<file path="src/rtl/eth_pkg.sv">
`default_nettype none
// ---------------------------------------------------------------------------
// Module : eth_pkg
// Brief  : Shared types and constants for the 1G MAC RX field sequencer.
// Rev    : 1.0
// ---------------------------------------------------------------------------
package eth_pkg;

    typedef enum logic [2:0] {
        ST_IDLE       = 3'd0,
        ST_PREAMBLE   = 3'd1,
        ST_DST_MAC    = 3'd2,
        ST_SRC_MAC    = 3'd3,
        ST_ETHER_TYPE = 3'd4,
        ST_PAYLOAD    = 3'd5,
        ST_DROP       = 3'd6
    } eth_rx_state_e;

    typedef enum logic [1:0] {
        ERR_NONE     = 2'd0,
        ERR_PREAMBLE = 2'd1,
        ERR_GIANT    = 2'd2
    } eth_err_e;

    typedef struct packed {
        logic ok;
        logic preamble;
        logic trunc;
        logic runt;
        logic giant;
    } eth_status_t;

    localparam logic [7:0] PREAMBLE_BYTE    = 8'h55;
    localparam logic [7:0] SFD_BYTE         = 8'hD5;
    localparam int         MAC_BYTES        = 6;
    localparam int         ETHER_TYPE_BYTES = 2;
    localparam int         CNT_W            = 11;

    function automatic logic [CNT_W-1:0] sat_inc(input logic [CNT_W-1:0] v);
        return (v == {CNT_W{1'b1}}) ? v : v + 1'b1;
    endfunction

endpackage
`default_nettype wire

</file>
<file path="src/rtl/eth_fields_if.sv">
`default_nettype none
// ---------------------------------------------------------------------------
// Module : eth_fields_if
// Brief  : Per-byte field flags from the RX sequencer to field extractors.
// Rev    : 1.0
// ---------------------------------------------------------------------------
interface eth_fields_if;
    logic is_preamble_or_sfd;
    logic is_dst_mac;
    logic is_src_mac;
    logic is_ether_type;
    logic is_payload_or_fcs;

    modport master (
        output is_preamble_or_sfd,
        output is_dst_mac,
        output is_src_mac,
        output is_ether_type,
        output is_payload_or_fcs
    );

    modport slave (
        input is_preamble_or_sfd,
        input is_dst_mac,
        input is_src_mac,
        input is_ether_type,
        input is_payload_or_fcs
    );
endinterface
`default_nettype wire

</file>
<file path="src/rtl/eth_field_sequencer.sv">
`default_nettype none
// ---------------------------------------------------------------------------
// Module : eth_field_sequencer
// Brief  : Byte-wide RX field tracker with one end-of-frame status per frame.
// Rev    : 1.0
// ---------------------------------------------------------------------------
module eth_field_sequencer
    import eth_pkg::*;
#(
    parameter int MAX_PREAMBLE_BYTES = 7,
    parameter int MIN_PAYLOAD_FCS    = 50,
    parameter int MAX_FRAME_BYTES    = 1518
) (
    input  logic         clk,
    input  logic         rst,
    input  logic         rx_valid,
    input  logic [7:0]   rx_data,
    input  logic         rx_last,
    eth_fields_if.master fields,
    output logic         frame_done,
    output logic         frame_ok,
    output logic         err_preamble,
    output logic         err_trunc,
    output logic         err_runt,
    output logic         err_giant
);

    localparam int PRE_W = $clog2(MAX_PREAMBLE_BYTES + 1);

    eth_rx_state_e    r_state,   w_state;
    eth_err_e         r_err,     w_err;
    logic [PRE_W-1:0] r_pre_cnt, w_pre_cnt;
    logic [2:0]       r_fld_cnt, w_fld_cnt;
    logic [CNT_W-1:0] r_len_cnt, w_len_cnt;
    logic [CNT_W-1:0] r_pay_cnt, w_pay_cnt;
    logic             r_done,    w_done;
    eth_status_t      r_status,  w_status;

    logic             w_flag_pre, w_flag_dst, w_flag_src, w_flag_et, w_flag_pay;
    logic [CNT_W-1:0] w_len_inc, w_pay_inc;

    assign w_len_inc = sat_inc(r_len_cnt);
    assign w_pay_inc = sat_inc(r_pay_cnt);

    always_comb begin
        w_state    = r_state;
        w_err      = r_err;
        w_pre_cnt  = r_pre_cnt;
        w_fld_cnt  = r_fld_cnt;
        w_len_cnt  = r_len_cnt;
        w_pay_cnt  = r_pay_cnt;
        w_done     = 1'b0;
        w_status   = '0;
        w_flag_pre = 1'b0;
        w_flag_dst = 1'b0;
        w_flag_src = 1'b0;
        w_flag_et  = 1'b0;
        w_flag_pay = 1'b0;

        if (rx_valid) begin
            case (r_state)
                ST_IDLE: begin
                    if (rx_data == PREAMBLE_BYTE) begin
                        w_flag_pre = 1'b1;
                        if (rx_last) begin
                            w_done         = 1'b1;
                            w_status.trunc = 1'b1;
                        end else begin
                            w_state   = ST_PREAMBLE;
                            w_pre_cnt = PRE_W'(1);
                        end
                    end else if (!rx_last) begin
                        // Mid-frame garbage (e.g. tail after reset): swallow silently.
                        w_state = ST_DROP;
                        w_err   = ERR_NONE;
                    end
                end

                ST_PREAMBLE: begin
                    if (rx_data == SFD_BYTE) begin
                        w_flag_pre = 1'b1;
                        if (rx_last) begin
                            w_state        = ST_IDLE;
                            w_done         = 1'b1;
                            w_status.trunc = 1'b1;
                        end else begin
                            w_state   = ST_DST_MAC;
                            w_fld_cnt = '0;
                            w_len_cnt = '0;
                            w_pay_cnt = '0;
                        end
                    end else if (rx_data == PREAMBLE_BYTE &&
                                 r_pre_cnt < PRE_W'(MAX_PREAMBLE_BYTES)) begin
                        w_flag_pre = 1'b1;
                        if (rx_last) begin
                            w_state        = ST_IDLE;
                            w_done         = 1'b1;
                            w_status.trunc = 1'b1;
                        end else begin
                            w_pre_cnt = r_pre_cnt + 1'b1;
                        end
                    end else begin
                        w_flag_pre = (rx_data == PREAMBLE_BYTE);
                        if (rx_last) begin
                            w_state           = ST_IDLE;
                            w_done            = 1'b1;
                            w_status.preamble = 1'b1;
                        end else begin
                            w_state = ST_DROP;
                            w_err   = ERR_PREAMBLE;
                        end
                    end
                end

                ST_DST_MAC, ST_SRC_MAC, ST_ETHER_TYPE: begin
                    w_flag_dst = (r_state == ST_DST_MAC);
                    w_flag_src = (r_state == ST_SRC_MAC);
                    w_flag_et  = (r_state == ST_ETHER_TYPE);
                    w_len_cnt  = w_len_inc;
                    if (rx_last) begin
                        w_state        = ST_IDLE;
                        w_done         = 1'b1;
                        w_status.trunc = 1'b1;
                    end else if (r_state == ST_ETHER_TYPE) begin
                        if (r_fld_cnt == 3'(ETHER_TYPE_BYTES - 1)) begin
                            w_state   = ST_PAYLOAD;
                            w_fld_cnt = '0;
                        end else begin
                            w_fld_cnt = r_fld_cnt + 1'b1;
                        end
                    end else if (r_fld_cnt == 3'(MAC_BYTES - 1)) begin
                        w_state   = (r_state == ST_DST_MAC) ? ST_SRC_MAC : ST_ETHER_TYPE;
                        w_fld_cnt = '0;
                    end else begin
                        w_fld_cnt = r_fld_cnt + 1'b1;
                    end
                end

                ST_PAYLOAD: begin
                    if (r_len_cnt >= CNT_W'(MAX_FRAME_BYTES)) begin
                        if (rx_last) begin
                            w_state        = ST_IDLE;
                            w_done         = 1'b1;
                            w_status.giant = 1'b1;
                        end else begin
                            w_state = ST_DROP;
                            w_err   = ERR_GIANT;
                        end
                    end else begin
                        w_flag_pay = 1'b1;
                        w_len_cnt  = w_len_inc;
                        w_pay_cnt  = w_pay_inc;
                        if (rx_last) begin
                            w_state = ST_IDLE;
                            w_done  = 1'b1;
                            if (w_pay_inc < CNT_W'(MIN_PAYLOAD_FCS)) begin
                                w_status.runt = 1'b1;
                            end else begin
                                w_status.ok = 1'b1;
                            end
                        end
                    end
                end

                ST_DROP: begin
                    if (rx_last) begin
                        w_state = ST_IDLE;
                        w_err   = ERR_NONE;
                        w_done  = (r_err != ERR_NONE);
                        w_status.preamble = (r_err == ERR_PREAMBLE);
                        w_status.giant    = (r_err == ERR_GIANT);
                    end
                end

                default: begin
                    w_state = ST_IDLE;
                end
            endcase
        end
    end

    always_ff @(posedge clk or posedge rst) begin
        if (rst) begin
            r_state   <= ST_IDLE;
            r_err     <= ERR_NONE;
            r_pre_cnt <= '0;
            r_fld_cnt <= '0;
            r_len_cnt <= '0;
            r_pay_cnt <= '0;
            r_done    <= 1'b0;
            r_status  <= '0;
        end else begin
            r_state   <= w_state;
            r_err     <= w_err;
            r_pre_cnt <= w_pre_cnt;
            r_fld_cnt <= w_fld_cnt;
            r_len_cnt <= w_len_cnt;
            r_pay_cnt <= w_pay_cnt;
            r_done    <= w_done;
            r_status  <= w_status;
        end
    end

    assign fields.is_preamble_or_sfd = w_flag_pre;
    assign fields.is_dst_mac         = w_flag_dst;
    assign fields.is_src_mac         = w_flag_src;
    assign fields.is_ether_type      = w_flag_et;
    assign fields.is_payload_or_fcs  = w_flag_pay;

    assign frame_done   = r_done;
    assign frame_ok     = r_status.ok;
    assign err_preamble = r_status.preamble;
    assign err_trunc    = r_status.trunc;
    assign err_runt     = r_status.runt;
    assign err_giant    = r_status.giant;

endmodule
`default_nettype wire

</file>
<file path="src/flat_wrapper.sv">
// flat-port wrapper written by rule: the top's interface ports become plain ports
module eth_field_sequencer_flat import eth_pkg::*;
#(
    parameter int MAX_PREAMBLE_BYTES = 7,
    parameter int MIN_PAYLOAD_FCS    = 50,
    parameter int MAX_FRAME_BYTES    = 1518
)
  (clk, rst, rx_valid, rx_data, rx_last, frame_done, frame_ok, err_preamble, err_trunc, err_runt, err_giant, fields_is_preamble_or_sfd, fields_is_dst_mac, fields_is_src_mac, fields_is_ether_type, fields_is_payload_or_fcs);
  eth_fields_if fields_i ();
  input  logic clk;
  input  logic rst;
  input  logic rx_valid;
  input  logic [7:0] rx_data;
  input  logic rx_last;
  output logic frame_done;
  output logic frame_ok;
  output logic err_preamble;
  output logic err_trunc;
  output logic err_runt;
  output logic err_giant;
  output wire logic [$bits(fields_i.is_preamble_or_sfd)-1:0] fields_is_preamble_or_sfd;
  output wire logic [$bits(fields_i.is_dst_mac)-1:0] fields_is_dst_mac;
  output wire logic [$bits(fields_i.is_src_mac)-1:0] fields_is_src_mac;
  output wire logic [$bits(fields_i.is_ether_type)-1:0] fields_is_ether_type;
  output wire logic [$bits(fields_i.is_payload_or_fcs)-1:0] fields_is_payload_or_fcs;
  assign fields_is_preamble_or_sfd = fields_i.is_preamble_or_sfd;
  assign fields_is_dst_mac = fields_i.is_dst_mac;
  assign fields_is_src_mac = fields_i.is_src_mac;
  assign fields_is_ether_type = fields_i.is_ether_type;
  assign fields_is_payload_or_fcs = fields_i.is_payload_or_fcs;
  eth_field_sequencer #(.MAX_PREAMBLE_BYTES(MAX_PREAMBLE_BYTES), .MIN_PAYLOAD_FCS(MIN_PAYLOAD_FCS), .MAX_FRAME_BYTES(MAX_FRAME_BYTES)) u_core (.clk(clk), .rst(rst), .rx_valid(rx_valid), .rx_data(rx_data), .rx_last(rx_last), .fields(fields_i), .frame_done(frame_done), .frame_ok(frame_ok), .err_preamble(err_preamble), .err_trunc(err_trunc), .err_runt(err_runt), .err_giant(err_giant));
endmodule
</file>
<file path="config.mk">
export PLATFORM = ihp-sg13g2
export DESIGN_NAME = eth_field_sequencer_flat
export DESIGN_NICKNAME = d
export VERILOG_FILES = /design/src/rtl/eth_pkg.sv /design/src/rtl/eth_fields_if.sv /design/src/rtl/eth_field_sequencer.sv /design/src/flat_wrapper.sv
export SDC_FILE = /design/constraint.sdc
export NUM_CORES = 1
export LEC_CHECK = 0
export ABC_AREA = 1
export BUFFER_PORTS_ARGS = -buffer_cell sg13g2_buf_2
export CAP_MARGIN = 20
export CORE_ASPECT_RATIO = 1.2
export CORE_MARGIN = 25
export CORE_UTILIZATION = 30
export CTS_CLUSTER_DIAMETER = 60
export DETAILED_ROUTE_END_ITERATION = 12
export REMOVE_ABC_BUFFERS = 1
export SLEW_MARGIN = 20
export SYNTH_ARGS = -nofsm -noshare
export SYNTH_HDL_FRONTEND = slang
export SYNTH_SLANG_ARGS = --single-unit
</file>
<file path="constraint.sdc">
create_clock -name clk -period 2.8 [get_ports clk]
set_input_delay 0 -clock clk [delete_from_list [all_inputs] [get_ports clk]]
set_output_delay 0 -clock clk [all_outputs]
set_load 0.1 [all_outputs]
</file>
==> impl_results.md, run 1 <==
- Outcome: completed
- Vias per cell: 5.735
- Initial antenna violation count: 0
- Max-fanout violation count: 0
- Total Power: 0.001971 W
- Vias post-DR: 2122
- Fill cells: 943
- Arrival time at the worst endpoint: 1850 ps
- Most frequent cells in the layout: nand2_1 (72), inv_1 (48), nor2_1 (48)
- Clk_skew: 6.435 ps
- Antenna Nets Post-Route: 0
- Max cap viols: 0
- Worst Path Max Fanout: 8
- Worst VDD drop: 3063 uV
- Metal2 wire length: 4080 um
- Aggregate global-route resource usage: 3.656%
- Die area: 28620 um2
- Synthesis-to-layout area growth: 9.774%
- Part of the cycle the worst path needs: 61.83%
- Initial Utilization: 30.63%
- Metal3 WL: 3033 um
- Share of layout cells above drive strength 1: 11.08%
- Multi-input logic area: 2030 um2
- Synth Register Bits: 39
- Yosys top cell area share: 44.94%
- Slew @ Worst Pin: 448.0 ps
- F_max: 577.6 MHz
- Detailed Routing Iterations Pass 1: 4
- Relative slew slack: 82.13%
- CTS buffer count: 9
- Fin. max-slew vios: 0
- Fin crit period: 1731 ps
- Lkg Pwr: 587.5 nW
- Clock slew at reported path FFs: 40 ps
- Vias in the first global route: 2080
- Worst-skew pair later-pin latency: 230 ps
- Mean Syn Cell Area: 12.96 um2
- FP Rows: 34
- CTS Sinks: 39
- Htree depth: 3
- First-pass GRT wire length: 12140 um
- Die height: 180.4 um
- IO Port Bufs: 22
- Largest area contributor in the synthesized netlist: dfrbpq_1
- CTS Buffer Depth: 2
- Post-place setup slack: 1076 ps
- Remaining Overflow, GRT: 0
- Remaining DRCs: 0
- Layout net count: 383
- Core area: 13880 um2
- Worst Setup End Kind: register
- Pwr/cell area: 422.4 nW/um2
- Worst Hold Class: in2reg
- Final HPWL DP: 5733 um
- RSZ-0062 raised after global routing: no
- Antenna Cells: 0
- WL/cell: 19.62 um
- Cts repair resizes: 0
- Post-route setup slack: 1069 ps
- Root buf cell: buf_4
- Io pins: 23
- Leading cell type in the layout, fill and taps excluded: nand2_1
- Die X-Extent: 158.7 um
- Pin count of the biggest net entering global routing: 9
- Syn. warnings: 1
- Final WL: 7260 um
- Reg2reg path depth: 13
- 1st-iter DRT viols: 76
- Post-synthesis sequential area ratio: 44.94%
- Tap cells: 0
- Total negative slack: 0 ps
- Area contributors post-synth: dfrbpq_1 (45%), nand2_1 (12%), nor2_1 (8.2%)
- Mapped Cells: 328
- Final Hold Viols: 0
- Cell variety after synth: 25
- Register Area: 1911 um2
- DR WL Metal4: 147 um
- TritonCTS clock tree: done
- Hold Crit Depth: 4
- Final Wtd Congestion: 0.4771
- CP startpoint kind: register
- Final setup fails: 0
- Synthesized area: 4251 um2
- Critical setup path kind: reg2reg
- WP data required: 2920 ps
-- worst paths after layout --
path | startpoint | to | slack (ps)
worst max-delay path | u_core.r_len_cnt[1] | u_core.r_len_cnt[3] | 1070
worst min register to register | u_core.r_err[0] | u_core.r_err[0] | 290
max in group asynchronous | rst | u_core.r_pre_cnt[0] | 1970
worst max register to register | u_core.r_len_cnt[1] | u_core.r_len_cnt[3] | 1070
worst min-delay path | rx_data[7] | u_core.err_trunc | 60
min in group asynchronous | rst | u_core.r_len_cnt[0] | 110
-- registers in the layout, indices dropped and copies added (netlist names) --
register	flops
u_core.err_runt	1
u_core.err_preamble	1
u_core.frame_done	1
u_core.r_len_cnt	11
u_core.r_pre_cnt	3
u_core.frame_ok	1
u_core.err_trunc	1
u_core.err_giant	1
u_core.r_err	2
u_core.r_pay_cnt	11
u_core.r_fld_cnt	3
u_core.r_state	3
-- critical path, stage by stage, from the launching register on --
cell and delay [ps]:
dfrbpq_1 230, nand2_2 90, nor2_2 70, nand2_2 80, nor2b_2 100, nand2_1 80, nor2_1 100, a21oi_1 100
o21ai_1 260, buf_1 180, buf_1 170, nor2_1 60, nor2_1 60, nor2_1 30
-- cell usage after synthesis --
master     n
a22oi_1    3
nor2b_2    1
nand2b_1   8
o21ai_1   37
nor4_1     1
xor2_1     1
nor2b_1    2
inv_1     47
a21oi_1   19
dfrbpq_1  39
nor2_2     3
xnor2_1    9
buf_1      2
inv_2      1
nor2_1    48
nor3_1     6
nand4_1    3
buf_4      1
nand3_1   14
and2_1     1
nor3_2     2
nand2_2    3
buf_2      2
nand3b_1   3
nand2_1   72
-- kinds of logic (layout without fill, tap and decap cells) --
family,Yosys count,after routing,synth area share [%]
xor+xnor,10,10,3.415
flops,39,39,44.94
simple gates,167,167,31.63
buf+inv,53,95,7.299
compound gates,59,59,12.72
-- area by class of cell --
cell class | count | share of cell area, %
multi-input cells | 236 | 43.51
clock buffers | 9 | 2.799
clock inverters | 1 | 0.1166
repair buffers | 37 | 6.998
flip-flops and latches | 39 | 40.94
inverters | 48 | 5.638
-- report_power, final --
part | internal, W | switching [W]
clock network | 0.000119 | 0.000126
registers | 0.000974 | 0.0000739
logic | 0.000218 | 0.000460
-- through the flow --
stage	area (um2)	cells	utilization, %	hold slack [ps]
finish	4667	370	33.62	63.20
global route	4667	370	33.62	72.21
CTS	4667	370	33.62	57.64
detailed placement	4498	358	32.41	223.3
global placement	4498	358	32.41	218.8
floorplan	4204	323	-	97.75
-- timing repair --
action	CTS	global route
setup buffers	0	0
endpoints found under the hold margin	3	0
hold buffers	2	0
-- routing by layer --
metal   global-route usage [%]  up-vias  share of wire [%]
Metal1                       -     1157                  -
Metal2                   9.950      935                 56
Metal3                   5.217       30                 42
Metal4                       0        0                2.0
Metal5                       0        -                  0
Power figures use the tool's default switching activity.
==> run 2: changes to the inputs <==
clock period = 1.7 ns   (was 2.8 ns; I/O delays follow)
==> impl_results.md, run 2 (synthesis results as in run 1) <==
- FP Rows: 34 (unchanged)
- Hold_sp: rx_valid
- Placed Area: 4560 um2 (+1.4%)
- CTS Sinks: 39 (unchanged)
- Core area: 13880 um2 (unchanged)
- Final HPWL DP: 5962 um (+4.0%)
- Vias post-DR: 2178 (+2.6%)
- Clock slew at reported path FFs: 40 ps (about the same)
- Tap cells: 0 (unchanged)
- Post-route setup slack: 223.5 ps (-845.3 ps)
- WL/cell: 19.81 um (+0.97%)
- Multi-input logic area: 2038 um2 (+0.36%)
- Synthesis-to-layout area growth: 12.29%
- Fin. max-slew vios: 0 (unchanged)
- Critical setup path kind: reg2out
- Remaining DRCs: 0 (unchanged)
- Final Hold Viols: 0 (unchanged)
- First-pass GRT wire length: 12260 um (+1.0%)
- Register Area: 1911 um2 (unchanged)
- Share of layout cells above drive strength 1: 12.73% (+1.7 points)
- Post-place setup slack: 111.4 ps (-964.2 ps)
- Clk_skew: 8.075 ps (+1.640 ps)
- Die X-Extent: 158.7 um (unchanged)
- Remaining Overflow, GRT: 0 (unchanged)
- Io pins: 23 (unchanged)
- Fin crit period: 1476 ps
- Die height: 180.4 um (unchanged)
- Final Cell Area: 4774 um2 (+2.3%)
- Worst-skew pair later-pin latency: 230 ps (about the same)
- Detailed Routing Iterations Pass 1: 4 (unchanged)
- Fill cells: 941 (-0.21%)
- Part of the cycle the worst path needs: 86.85%
- Total Power: 0.003319 W (+68%)
- Vias per cell: 5.777 (+0.73%)
- R2r startpoint: u_core.r_pay_cnt[0]
- Pin count of the biggest net entering global routing: 9 (unchanged)
- CTS Buffer Depth: 2 (unchanged)
- Leading cell type in the layout, fill and taps excluded: nand2_1
- Most frequent cells in the layout: nand2_1 (72), inv_1 (48), nor2_1 (46)
- Lkg Pwr: 580.1 nW (-1.3%)
- Antenna Nets Post-Route: 0 (unchanged)
- RSZ-0062 raised after global routing: no
- Layout net count: 390 (+1.8%)
- Top flop regs: u_core.r_len_cnt x11, u_core.r_pay_cnt x11
- IO Port Bufs: 22 (unchanged)
- Relative slew slack: 87.92% (+5.8 points)
- Htree depth: 3 (unchanged)
- TritonCTS clock tree: done
- Slew @ Worst Pin: 303.0 ps (-145.1 ps)
- Root buf cell: buf_4
- Max-fanout violation count: 0 (unchanged)
- Outcome: completed
- Antenna Cells: 0 (unchanged)
- Worst Path Max Fanout: 6 (-2)
- Final Wtd Congestion: 0.4768 (about the same)
- Initial antenna violation count: 0 (unchanged)
- 1st-iter DRT viols: 113 (+49%)
- CP startpoint kind: register
- Die area: 28620 um2 (unchanged)
- Aggregate global-route resource usage: 3.601% (-0.054 points)
- CTS buffer count: 9 (unchanged)
- WHS: 17.30 ps (-45.90 ps)
- Worst Setup End Kind: output pin
- Max cap viols: 0 (unchanged)
- Crit. Startpoint: u_core.r_state[0]
- Pwr/cell area: 695.2 nW/um2 (+65%)
- Worst Hold Class: in2reg
- Final setup fails: 0 (unchanged)
- WP data required: 1700 ps (-1220 ps)
- Final WL: 7469 um (+2.9%)
- Initial Utilization: 30.63% (unchanged)
- Vias in the first global route: 2135 (+2.6%)
- Worst VDD drop: 8038 uV (+160%)
- F_max: 677.3 MHz
- Arrival time at the worst endpoint: 1480 ps (-370 ps)
## run 2: changes by cell type in the layout (fill, tap and decap cells not counted), sizes merged
cell and change:
buf +7
## run 2: path summary, 6_finish.rpt
path	slack, ps	endpoint	cells after the start
worst max register to register	230	u_core.r_pay_cnt[8]	10
worst max-delay path	220	fields_is_payload_or_fcs	8
min in group asynchronous	370	u_core.r_len_cnt[3]	3
worst min-delay path	20	u_core.frame_done	3
worst min register to register	300	u_core.r_err[0]	2
max in group asynchronous	800	u_core.r_pay_cnt[10]	5
## run 2: critical path, stage by stage (launching register included)
cell	delay [ps]
dfrbpq_1	200
inv_1	90
nor2_1	110
inv_1	90
nor2_2	140
nand2_1	130
nor2_2	150
buf_2	150
buf_4	180
## run 2: timing repair
action | CTS | global route
endpoints found under the hold margin | 3 | 0
gates resized for setup | 0 | 4
setup endpoints to repair | 0 | 10
hold buffers | 2 | 0
setup buffers | 0 | 2
## run 2: per-stage QoR
step / instances / setup TNS (ps) / utilization, %
after CTS: 375 / 0 / 34.07
after global routing: 377 / 0 / 34.39
after global placement: 363 / 0 / 32.85
after detailed placement: 363 / 0 / 32.85
final: 377 / 0 / 34.39
after floorplan: 323 / -454.6 / -
## run 2: cell type report
type                       instances  share of cell area [%]
clock inverter                     1                  0.1140
multi-input combinational        236                   42.68
inverter                          48                   5.511
clock buffer                       9                   2.737
sequential                        39                   40.02
timing repair buffer              44                   8.932
## run 2: metal layers
| layer | vias to the layer above | GRT usage, % | routed length, um |
|---|---|---|---|
| Metal1 | 1176 | - | - |
| Metal2 | 962 | 9.703 | 4247 |
| Metal3 | 37 | 5.217 | 3010 |
| Metal4 | 3 | 0 | 193 |
| Metal5 | - | 0 | 18 |
## run 2: power breakdown
group	internal, W	switching, W
logic	0.000419	0.000771
clock network	0.000196	0.000208
registers	0.00160	0.000121
